$ cat config.mk
export PLATFORM = ihp-sg13g2
export DESIGN_NAME = bus_req_arbiter
export DESIGN_NICKNAME = d
export VERILOG_FILES = /design/src/rtl/bus_req_arbiter.sv
export SDC_FILE = /design/constraint.sdc
export NUM_CORES = 2
export LEC_CHECK = 0
export CAP_MARGIN = 20
export CELL_PAD_IN_SITES_DETAIL_PLACEMENT = 1
export CELL_PAD_IN_SITES_GLOBAL_PLACEMENT = 2
export CORE_ASPECT_RATIO = 1.5
export CORE_UTILIZATION = 25
export DETAILED_ROUTE_END_ITERATION = 10
export DONT_BUFFER_PORTS = 1
export HOLD_SLACK_MARGIN = 0.05
export PLACE_DENSITY = 0.6
export SLEW_MARGIN = 0
export SYNTH_ARGS = -nofsm -noshare
export SYNTH_HDL_FRONTEND = slang
export SYNTH_SLANG_ARGS = --single-unit
$ cat constraint.sdc
create_clock -name clk -period 1.3 [get_ports clk]
set_input_delay 0.13 -clock clk [delete_from_list [all_inputs] [get_ports clk]]
set_output_delay 0.13 -clock clk [all_outputs]
set_load 0.03 [all_outputs]
$ cat src/rtl/bus_req_arbiter.sv
// Round-robin arbiter sharing one line-request port between the UART loader (u_*)
// and the D-cache (d_*), with per-requester pending slots, response routing and a watchdog.
module bus_req_arbiter #(
  parameter int AW        = 32,
  parameter int DW        = 128,
  parameter int MW        = 16,
  parameter int TO_CYCLES = 4096
) (
  input  logic          clk,
  input  logic          rst,
  // UART loader
  input  logic          u_wstart_rq,
  input  logic [AW-1:0] u_win_addr,
  input  logic [DW-1:0] u_in_wdata,
  input  logic [MW-1:0] u_in_mask,
  input  logic          u_rstart_rq,
  input  logic [AW-1:0] u_rin_addr,
  output logic          u_finish_wresp,
  output logic [DW-1:0] u_rdat_m_data,
  output logic          u_rdat_m_valid,
  output logic          u_finish_mrd,
  // D-cache
  input  logic          d_wstart_rq,
  input  logic [AW-1:0] d_win_addr,
  input  logic [DW-1:0] d_in_wdata,
  input  logic [MW-1:0] d_in_mask,
  input  logic          d_rstart_rq,
  input  logic [AW-1:0] d_rin_addr,
  output logic          d_finish_wresp,
  output logic [DW-1:0] d_rdat_m_data,
  output logic          d_rdat_m_valid,
  output logic          d_finish_mrd,
  // downstream requester channel
  output logic          m_wstart_rq,
  output logic [AW-1:0] m_win_addr,
  output logic [DW-1:0] m_in_wdata,
  output logic [MW-1:0] m_in_mask,
  output logic          m_rstart_rq,
  output logic [AW-1:0] m_rin_addr,
  input  logic          m_finish_wresp,
  input  logic [DW-1:0] m_rdat_m_data,
  input  logic          m_rdat_m_valid,
  input  logic          m_finish_mrd,
  // status
  output logic          busy,
  output logic [1:0]    ovf_err,
  output logic          timeout_err
);

  typedef enum logic [1:0] {IDLE, WAIT_W, WAIT_R} state_t;

  localparam int CW = $clog2(TO_CYCLES + 1);
  localparam logic [CW-1:0] WD_LAST = CW'(TO_CYCLES - 1);

  state_t state_q, state_d;
  logic   owner_q, owner_d;          // 0 = UART, 1 = D-cache
  logic   lastGrant_q, lastGrant_d;
  logic [CW-1:0] wdCnt_q, wdCnt_d;

  logic          uWrValid_q, uWrValid_d, uRdValid_q, uRdValid_d;
  logic [AW-1:0] uWrAddr_q, uWrAddr_d, uRdAddr_q, uRdAddr_d;
  logic [DW-1:0] uWrData_q, uWrData_d;
  logic [MW-1:0] uWrMask_q, uWrMask_d;
  logic          dWrValid_q, dWrValid_d, dRdValid_q, dRdValid_d;
  logic [AW-1:0] dWrAddr_q, dWrAddr_d, dRdAddr_q, dRdAddr_d;
  logic [DW-1:0] dWrData_q, dWrData_d;
  logic [MW-1:0] dWrMask_q, dWrMask_d;

  logic          mWstart_q, mWstart_d, mRstart_q, mRstart_d;
  logic [AW-1:0] mWinAddr_q, mWinAddr_d, mRinAddr_q, mRinAddr_d;
  logic [DW-1:0] mInWdata_q, mInWdata_d;
  logic [MW-1:0] mInMask_q, mInMask_d;

  logic          uFinWresp_q, uFinWresp_d, uRdValid2_q, uRdValid2_d, uFinMrd_q, uFinMrd_d;
  logic          dFinWresp_q, dFinWresp_d, dRdValid2_q, dRdValid2_d, dFinMrd_q, dFinMrd_d;
  logic [DW-1:0] uRdData_q, uRdData_d, dRdData_q, dRdData_d;
  logic [1:0]    ovfErr_q, ovfErr_d;
  logic          toErr_q, toErr_d;

  logic uPend, dPend, pickD, pickWr, grant;
  logic wdHit, wDone, rDone, timeout;
  logic uWrTake, uRdTake, dWrTake, dRdTake;
  logic uWrBusy, uRdBusy, dWrBusy, dRdBusy;

  // Arbitration: on a tie the requester that was not granted last wins; writes before reads.
  assign uPend   = uWrValid_q | uRdValid_q;
  assign dPend   = dWrValid_q | dRdValid_q;
  assign pickD   = dPend & (~uPend | ~lastGrant_q);
  assign pickWr  = pickD ? dWrValid_q : uWrValid_q;
  assign grant   = (state_q == IDLE) & (uPend | dPend);

  assign wdHit   = (wdCnt_q == WD_LAST);
  assign wDone   = (state_q == WAIT_W) & (m_finish_wresp | wdHit);
  assign rDone   = (state_q == WAIT_R) & (m_finish_mrd | wdHit);
  assign timeout = ((state_q == WAIT_W) & wdHit & ~m_finish_wresp) |
                   ((state_q == WAIT_R) & wdHit & ~m_finish_mrd);

  always_ff @(posedge clk) begin
    if (rst) state_q <= IDLE;
    else     state_q <= state_d;
  end

  always_comb begin
    state_d = state_q;
    case (state_q)
      IDLE:    if (uPend | dPend) state_d = pickWr ? WAIT_W : WAIT_R;
      WAIT_W:  if (wDone) state_d = IDLE;
      WAIT_R:  if (rDone) state_d = IDLE;
      default: state_d = IDLE;
    endcase
  end

  // A pulse is dropped while its slot is full or while that same type is still in flight for it.
  assign uWrBusy = (state_q == WAIT_W) & ~owner_q & ~wDone;
  assign uRdBusy = (state_q == WAIT_R) & ~owner_q & ~rDone;
  assign dWrBusy = (state_q == WAIT_W) &  owner_q & ~wDone;
  assign dRdBusy = (state_q == WAIT_R) &  owner_q & ~rDone;
  assign uWrTake = u_wstart_rq & ~uWrValid_q & ~uWrBusy;
  assign uRdTake = u_rstart_rq & ~uRdValid_q & ~uRdBusy;
  assign dWrTake = d_wstart_rq & ~dWrValid_q & ~dWrBusy;
  assign dRdTake = d_rstart_rq & ~dRdValid_q & ~dRdBusy;

  always_comb begin
    uWrValid_d = uWrValid_q;
    uWrAddr_d  = uWrAddr_q;
    uWrData_d  = uWrData_q;
    uWrMask_d  = uWrMask_q;
    uRdValid_d = uRdValid_q;
    uRdAddr_d  = uRdAddr_q;
    dWrValid_d = dWrValid_q;
    dWrAddr_d  = dWrAddr_q;
    dWrData_d  = dWrData_q;
    dWrMask_d  = dWrMask_q;
    dRdValid_d = dRdValid_q;
    dRdAddr_d  = dRdAddr_q;
    if (grant & ~pickD &  pickWr) uWrValid_d = 1'b0;
    if (grant & ~pickD & ~pickWr) uRdValid_d = 1'b0;
    if (grant &  pickD &  pickWr) dWrValid_d = 1'b0;
    if (grant &  pickD & ~pickWr) dRdValid_d = 1'b0;
    if (uWrTake) begin
      uWrValid_d = 1'b1;
      uWrAddr_d  = u_win_addr;
      uWrData_d  = u_in_wdata;
      uWrMask_d  = u_in_mask;
    end
    if (uRdTake) begin
      uRdValid_d = 1'b1;
      uRdAddr_d  = u_rin_addr;
    end
    if (dWrTake) begin
      dWrValid_d = 1'b1;
      dWrAddr_d  = d_win_addr;
      dWrData_d  = d_in_wdata;
      dWrMask_d  = d_in_mask;
    end
    if (dRdTake) begin
      dRdValid_d = 1'b1;
      dRdAddr_d  = d_rin_addr;
    end
  end

  always_comb begin
    mWstart_d   = grant & pickWr;
    mRstart_d   = grant & ~pickWr;
    mWinAddr_d  = mWinAddr_q;
    mInWdata_d  = mInWdata_q;
    mInMask_d   = mInMask_q;
    mRinAddr_d  = mRinAddr_q;
    owner_d     = owner_q;
    lastGrant_d = lastGrant_q;
    if (grant) begin
      owner_d     = pickD;
      lastGrant_d = pickD;
    end
    if (grant & pickWr) begin
      mWinAddr_d = pickD ? dWrAddr_q : uWrAddr_q;
      mInWdata_d = pickD ? dWrData_q : uWrData_q;
      mInMask_d  = pickD ? dWrMask_q : uWrMask_q;
    end
    if (grant & ~pickWr) mRinAddr_d = pickD ? dRdAddr_q : uRdAddr_q;
    wdCnt_d     = (state_q == IDLE) ? '0 : wdCnt_q + CW'(1);
    uFinWresp_d = wDone & ~owner_q;
    dFinWresp_d = wDone &  owner_q;
    uFinMrd_d   = rDone & ~owner_q;
    dFinMrd_d   = rDone &  owner_q;
    uRdValid2_d = (state_q == WAIT_R) & ~owner_q & m_rdat_m_valid;
    dRdValid2_d = (state_q == WAIT_R) &  owner_q & m_rdat_m_valid;
    uRdData_d   = uRdValid2_d ? m_rdat_m_data : '0;
    dRdData_d   = dRdValid2_d ? m_rdat_m_data : '0;
    ovfErr_d    = ovfErr_q | {d_wstart_rq & ~dWrTake | d_rstart_rq & ~dRdTake,
                              u_wstart_rq & ~uWrTake | u_rstart_rq & ~uRdTake};
    toErr_d     = toErr_q | timeout;
  end

  always_ff @(posedge clk) begin
    if (rst) begin
      owner_q     <= 1'b0;
      lastGrant_q <= 1'b1;
      wdCnt_q     <= '0;
      uWrValid_q  <= 1'b0;
      uWrAddr_q   <= '0;
      uWrData_q   <= '0;
      uWrMask_q   <= '0;
      uRdValid_q  <= 1'b0;
      uRdAddr_q   <= '0;
      dWrValid_q  <= 1'b0;
      dWrAddr_q   <= '0;
      dWrData_q   <= '0;
      dWrMask_q   <= '0;
      dRdValid_q  <= 1'b0;
      dRdAddr_q   <= '0;
      mWstart_q   <= 1'b0;
      mRstart_q   <= 1'b0;
      mWinAddr_q  <= '0;
      mInWdata_q  <= '0;
      mInMask_q   <= '0;
      mRinAddr_q  <= '0;
      uFinWresp_q <= 1'b0;
      dFinWresp_q <= 1'b0;
      uFinMrd_q   <= 1'b0;
      dFinMrd_q   <= 1'b0;
      uRdValid2_q <= 1'b0;
      dRdValid2_q <= 1'b0;
      uRdData_q   <= '0;
      dRdData_q   <= '0;
      ovfErr_q    <= '0;
      toErr_q     <= 1'b0;
    end else begin
      owner_q     <= owner_d;
      lastGrant_q <= lastGrant_d;
      wdCnt_q     <= wdCnt_d;
      uWrValid_q  <= uWrValid_d;
      uWrAddr_q   <= uWrAddr_d;
      uWrData_q   <= uWrData_d;
      uWrMask_q   <= uWrMask_d;
      uRdValid_q  <= uRdValid_d;
      uRdAddr_q   <= uRdAddr_d;
      dWrValid_q  <= dWrValid_d;
      dWrAddr_q   <= dWrAddr_d;
      dWrData_q   <= dWrData_d;
      dWrMask_q   <= dWrMask_d;
      dRdValid_q  <= dRdValid_d;
      dRdAddr_q   <= dRdAddr_d;
      mWstart_q   <= mWstart_d;
      mRstart_q   <= mRstart_d;
      mWinAddr_q  <= mWinAddr_d;
      mInWdata_q  <= mInWdata_d;
      mInMask_q   <= mInMask_d;
      mRinAddr_q  <= mRinAddr_d;
      uFinWresp_q <= uFinWresp_d;
      dFinWresp_q <= dFinWresp_d;
      uFinMrd_q   <= uFinMrd_d;
      dFinMrd_q   <= dFinMrd_d;
      uRdValid2_q <= uRdValid2_d;
      dRdValid2_q <= dRdValid2_d;
      uRdData_q   <= uRdData_d;
      dRdData_q   <= dRdData_d;
      ovfErr_q    <= ovfErr_d;
      toErr_q     <= toErr_d;
    end
  end

  assign m_wstart_rq    = mWstart_q;
  assign m_win_addr     = mWinAddr_q;
  assign m_in_wdata     = mInWdata_q;
  assign m_in_mask      = mInMask_q;
  assign m_rstart_rq    = mRstart_q;
  assign m_rin_addr     = mRinAddr_q;
  assign u_finish_wresp = uFinWresp_q;
  assign u_rdat_m_data  = uRdData_q;
  assign u_rdat_m_valid = uRdValid2_q;
  assign u_finish_mrd   = uFinMrd_q;
  assign d_finish_wresp = dFinWresp_q;
  assign d_rdat_m_data  = dRdData_q;
  assign d_rdat_m_valid = dRdValid2_q;
  assign d_finish_mrd   = dFinMrd_q;
  assign busy           = (state_q != IDLE);
  assign ovf_err        = ovfErr_q;
  assign timeout_err    = toErr_q;

endmodule
Yosys cells after proc, flatten, opt, wreduce, memory -nomap -nowiden
Index checks and enable logic that the tools add are counted.
{"block": "word_totals", "regBits": 912, "latchBits": 0, "mem_bits_rw": 0, "mem_bits_ro": 0, "in_bits": 553, "out_inout_bits": 476, "word_cells": 143, "n_memories": 0}
{"block": "classes", "addsub": 1, "multipliers": 0, "div_mod_pow": 0, "order_cmp": 0, "n_eq_ne": 6, "n_shift": 0, "n_mux": 18, "bitwise": 76, "n_reduce_logical": 10}
{"op": "128-bit two-way mux", "n": 1}
{"op": "32-bit two-way mux", "n": 2}
{"op": "1-bit AND", "n": 42}
{"op": "1-bit inverter", "n": 23}
{"op": "16-bit two-way mux", "n": 1}
{"op": "13-bit by 1-bit adder with 13-bit output, second input constant", "n": 1}
{"op": "13-bit by 12-bit equality test with 1-bit output, second input constant", "n": 1}
{"op": "1-bit OR", "n": 10}
{"op": "2-bit nonzero test", "n": 5}
{"op": "1-bit two-way mux", "n": 9}
{"op": "2-bit two-way mux", "n": 4}
{"op": "2-bit one-hot mux with 3 select lines", "n": 1}
{"op": "2-bit OR reduction", "n": 3}
{"op": "2-bit inequality test, second input constant", "n": 2}
{"op": "3-bit AND reduction", "n": 1}
{"op": "2-bit by 1-bit equality test with 1-bit output, second input constant", "n": 1}
{"op": "2-bit equality test, second input constant", "n": 1}
{"op": "2-bit zero test", "n": 1}
{"op": "2-bit by 1-bit inequality test with 1-bit output, second input constant", "n": 1}
{"op": "2-bit OR", "n": 1}

Logic depth before layout (Yosys ltp)
{"block": "depth", "depth_word": 11, "depth_mapped": 11, "mapped_depth_nobuf": 5}

Worst setup path after synthesis
No wires, ideal clock.
{"block": "synth_timing", "kind": "reg-to-reg", "start": "reg wdCnt_q[0]", "end": "reg uWrAddr_q[22]", "setup_time_ns": 0.122, "arrival_ns": 1.307, "t_required_ns": 1.178, "path_slack_ns": -0.129, "path_stages_with_launch": 12, "path_buffers": 6, "synth_period_minus_slack_ns": 1.429, "path_cell_list": "dfrbpq_1 > buf_2 > and4_1 > buf_2 > and3_1 > buf_4 > a21oi_2 > nor3_2 > buf_8 > buf_16 > buf_16 > mux2_1"}
{"block": "synth_between", "elab_chain_len": 7}
{"item": "start: declaration", "line": "58", "source": "logic [CW-1:0] wdCnt_q, wdCnt_d;"}
{"item": "start signal: assignment", "line": "231", "source": "wdCnt_q <= wdCnt_d;"}
{"item": "13-bit by 12-bit equality test with 1-bit output", "line": "92", "source": "assign wdHit = (wdCnt_q == WD_LAST);"}
{"item": "1-bit OR", "line": "93", "source": "assign wDone = (state_q == WAIT_W) & (m_finish_wresp | wdHit);"}
{"item": "1-bit AND", "line": "93"}
{"item": "1-bit inverter", "line": "114", "source": "assign uWrBusy = (state_q == WAIT_W) & ~owner_q & ~wDone;"}
{"item": "1-bit AND", "line": "114"}
{"item": "1-bit inverter", "line": "118", "source": "assign uWrTake = u_wstart_rq & ~uWrValid_q & ~uWrBusy;"}
{"item": "1-bit AND", "line": "118"}
{"item": "end signal: assignment", "line": "233", "source": "uWrAddr_q <= uWrAddr_d;"}
{"item": "end: declaration", "line": "61", "source": "logic [AW-1:0] uWrAddr_q, uWrAddr_d, uRdAddr_q, uRdAddr_d;"}
Every way passes these cells.
A chain may end at the register's enable or synchronous reset.

Worst setup path in the final report
{"block": "layout_timing", "start": "reg dWrValid_q", "end": "reg dWrMask_q[14]"}
{"block": "layout_between", "elab_chain_len": 3}
{"item": "start: declaration", "line": "64", "source": "logic dWrValid_q, dWrValid_d, dRdValid_q, dRdValid_d;"}
{"item": "start signal: assignment", "line": "238", "source": "dWrValid_q <= dWrValid_d;"}
{"item": "1-bit inverter", "line": "120", "source": "assign dWrTake = d_wstart_rq & ~dWrValid_q & ~dWrBusy;"}
{"item": "1-bit AND (2 in series)", "line": "120"}
{"item": "end signal: assignment", "line": "241", "source": "dWrMask_q <= dWrMask_d;"}
{"item": "end: declaration", "line": "67", "source": "logic [MW-1:0] dWrMask_q, dWrMask_d;"}
Every way passes these cells.

==> summary.txt <==
Power
  – NetSw: 20.04 mW
  – Maximum VDD drop: 0.01333 V
  – Power Dens Cells: 813.5 nW/um^2
  – Cell Int Power: 73.18 mW
  – Clock Power Share: 0.318
  – Leak pwr: 12220 nW
  – Seq pwr share: 0.487
  – Gate power share: 0.195
  – Sw Ratio: 0.2149

Setup path
  – Element type at the critical path start: flop
  – CP most frequent cell: buf_16
  – CP delay by family, top: buffers and inverters
  – Critical Path End Type: flop
  – CP Launch Point: dWrValid_q$_SDFFE_PP0P_
  – Critical path class: flop to flop
  – Crit-path max FO: 7
  – Worst Path Buf+Inv: 7
  – Worst-path cell chain: buf_1 > inv_1 > nand2_1 > dlygate4sd3_1 > a21oi_2 > buf_8 > buf_16 > buf_16 > buf_16 > mux2_1
  – Reg2reg end: dWrMask_q[14]$_SDFFE_PP0P_
  – Worst reg-to-reg path cell count: 10
  – CP Depth: 10
  – Req. time, crit path: 1620 ps
  – R2R setup slack: -260 ps
  – Crit-path slowest cell: dlygate4sd3_1
  – CP endpoint: dWrMask_q[14]$_SDFFE_PP0P_
  – CP arrival: 1880 ps
  – Delay of the slowest cell on the worst path: 400 ps
  – FF-to-FF Start: dWrValid_q$_SDFFE_PP0P_

Clocking
  – CTS Root Cell: buf_16
  – CTS tree: built
  – Worst-path clk slew: 30 ps
  – Longest Clk Path Bufs: 4
  – Skew-Pair Late Insertion Delay: 430 ps
  – CTS buffer count: 163
  – Max H-tree Level: 5
  – CTS sink cnt: 912

Logic synthesis
  – Synth area leaders: dfrbpq_1 (59%), mux2_1 (15%), nor2b_1 (10%), nor2_1 (3.7%), and2_1 (3.1%)
  – Syn Area/Cell: 20.54 sq um
  – Synth unique cells: 31
  – Post-Syn Area: 75550 sq um
  – Syn Inst Count: 3678
  – Ys flop type: dfrbpq_1
  – Register area share after synthesis: 0.5914
  – Top cells by count, synth: dfrbpq_1 (912), nor2b_1 (835), mux2_1 (624), nor2_1 (383), and2_1 (261)
  – Synth Register Bits: 912
  – Area leader, netlist: dfrbpq_1
  – Post-synth top area share: 0.5914
  – Synth Warn #: 1
  – Most common cell in the synthesized netlist: dfrbpq_1

Floorplan
  – Core Rows: 177
  – Top-Level Pins: 1029
  – # Taps: 0
  – Core Area: 300000 sq um
  – Die Y: 708.3 microns
  – Chip width: 483.9 microns
  – Initial core utilization: 0.2519
  – Total die area: 342700 sq um

Global routing
  – First-pass GRT wire length: 317200 microns
  – Largest net degree at the start of global routing: 197
  – Vias in the first global route: 33811
  – Antenna violations before repair: 11
  – GRT Residual Overflow: 0
  – Gr usage total: 0.08482

Layout
  – Non-filler cells, final: 5833
  – Nets@finish: 6373
  – Synth-to-Final Area Change: 51.70%
  – FILL cells: 19556
  – Layout cell share with drive strength beyond 1: 0.1723

STA
  – Final period utilization: 1.199
  – RSZ-0062 raised after global routing: true
  – Worst-Margin Slew: 312.3 ps
  – Fin crit period: 1559 ps
  – Number of hold-slack violations in the final timing report: 21
  – Max-fanout violation count: 1
  – # setup viols final: 538
  – Worst hold slack: -15.94 ps
  – Final WS setup: -258.8 ps
  – Achievable Freq: 641.5 MHz
  – Max Transition Viols Final: 0
  – Slew HR: 0.8755
  – Clock Skew: 14.41 ps

Flow run
  – Max_cap viols: 0

Drt
  – DRT Metal2 WL: 119200 microns
  – 1st-iter DRT viols: 1296
  – WL final: 231900 microns
  – Post-route ant nets: 0
  – WL Metal3: 109700 microns
  – Drt drc: 0
  – Vias/cell: 5.186
  – Metal4 wire len: 2757 microns
  – DR pass1 iterations: 4
  – Vias: 30251
  – Avg WL per Cell: 39.76 microns

Placement
  – Port bufs: 0
  – DP HPWL: 176200 microns
  – Placed cell count: 4794
  – Final Wtd Congestion: 0.6777
  – Pre-CTS setup slack: -763.6 ps

Outcome
  – Failing checks: hold timing, fanout limit, setup timing
  – Outcome: complete, but fails checks

Hold path
  – Hold path depth: 1
  – Worst min path class: input pin to flop
==> cells in the final DEF (no fill, tap or decap), drive strengths merged, types with 5 or more instances in the layout <==
master / n
mux2: 624
tiehi: 912
and2: 261
nand2: 17
dfrbpq: 912
nand2b: 7
o21ai: 9
xor2: 5
nand3: 5
inv: 8
xnor2: 7
nor2: 383
dlygate4sd3: 726
a21oi: 49
nor3: 243
buf: 811
nor2b: 835
==> worst reg2reg max path: stages (launching register included) <==
cell and delay, ps:
dfrbpq_1 170, buf_1 90, inv_1 50, nand2_1 40, dlygate4sd3_1 400, a21oi_2 140, buf_8 160, buf_16 100
buf_16 80, buf_16 80, mux2_1 150
==> power by group through the flow <==
stage	Sequential [mW]	Clock (mW)	Combinational [mW]
floorplan	44.5	0	7.41
global placement	45.8	0	10.7
detailed placement	45.8	0	10.8
CTS	45.5	30.0	14.4
global route	45.8	31.1	19.5
finish	45.4	29.6	18.2
==> metal layers <==
metal / part of all wire / track usage
Metal5: 0.0011 / 0.0001576
Metal4: 0.012 / 0.002470
Metal3: 0.47 / 0.1444
Metal2: 0.51 / 0.1965
==> state kept, by name, summed over array words and instances (netlist names), 128 cells and up <==
register,count
d_rdat_m_data,128
u_rdat_m_data,128
m_in_wdata,128
dWrData_q,128
uWrData_q,128
==> cells by family after synthesis <==
kind of cell | Yosys count | synth area share
muxes | 624 | 0.1499
xor gates and xnor gates | 12 | 0.002306
other | 1 | 0.00009606
and+or+nand+nor | 1763 | 0.2028
DFF | 912 | 0.5914
AOI/OAI and AO/OA | 64 | 0.008261
buffers and inverters | 302 | 0.04527
==> cell type report <==
class / instances / area [sq um] / area share
Antenna cell: 1 / 5.443 / 0.00004749
Clock buffer: 177 / 8029 / 0.07005
Inverter: 8 / 45.36 / 0.0003958
Multi-Input combinational cell: 2463 / 29580 / 0.2581
Sequential cell: 912 / 44690 / 0.3899
Tie cell: 912 / 6619 / 0.05775
Timing Repair Buffer: 1360 / 25650 / 0.2238
==> what timing repair did <==
action | CTS | global route
endpoints found under the hold margin | 721 | 0
gates resized for setup | 261 | 715
hold buffers | 726 | 0
setup buffers | 68 | 101
pin swaps | 54 | 240
endpoints found under the setup margin | 639 | 675
==> stage by stage <==
step           power, mW  instance area, sq um  setup TNS, ps  utilization
6_report           93.24                114600         -72740       0.3821
3_3_place_gp       56.49                 85310        -182170       0.2844
3_5_place_dp       56.59                 85310        -205190       0.2844
5_1_grt            96.42                114600        -162530       0.3821
4_1_cts            89.82                108600        -150810       0.3621
2_1_floorplan      51.90                 82520         -21870            -
==> how the worst min path moves through the flow <==
stage,to,slack (ps),from
2_1_floorplan,d_rdat_m_data[0]$_SDFF_PP0_,220,m_rdat_m_data[0]
3_3_place_gp,d_rdat_m_data[53]$_SDFF_PP0_,220,m_rdat_m_data[53]
3_5_place_dp,d_rdat_m_data[109]$_SDFF_PP0_,220,m_rdat_m_data[109]
4_1_cts,u_rdat_m_data[116]$_SDFF_PP0_,50,m_rdat_m_data[116]
5_1_grt,u_rdat_m_data[115]$_SDFF_PP0_,90,m_rdat_m_data[115]
6_report,m_win_addr[24]$_SDFFE_PP0P_,-20,rst
(Power assumes the default switching activity.)
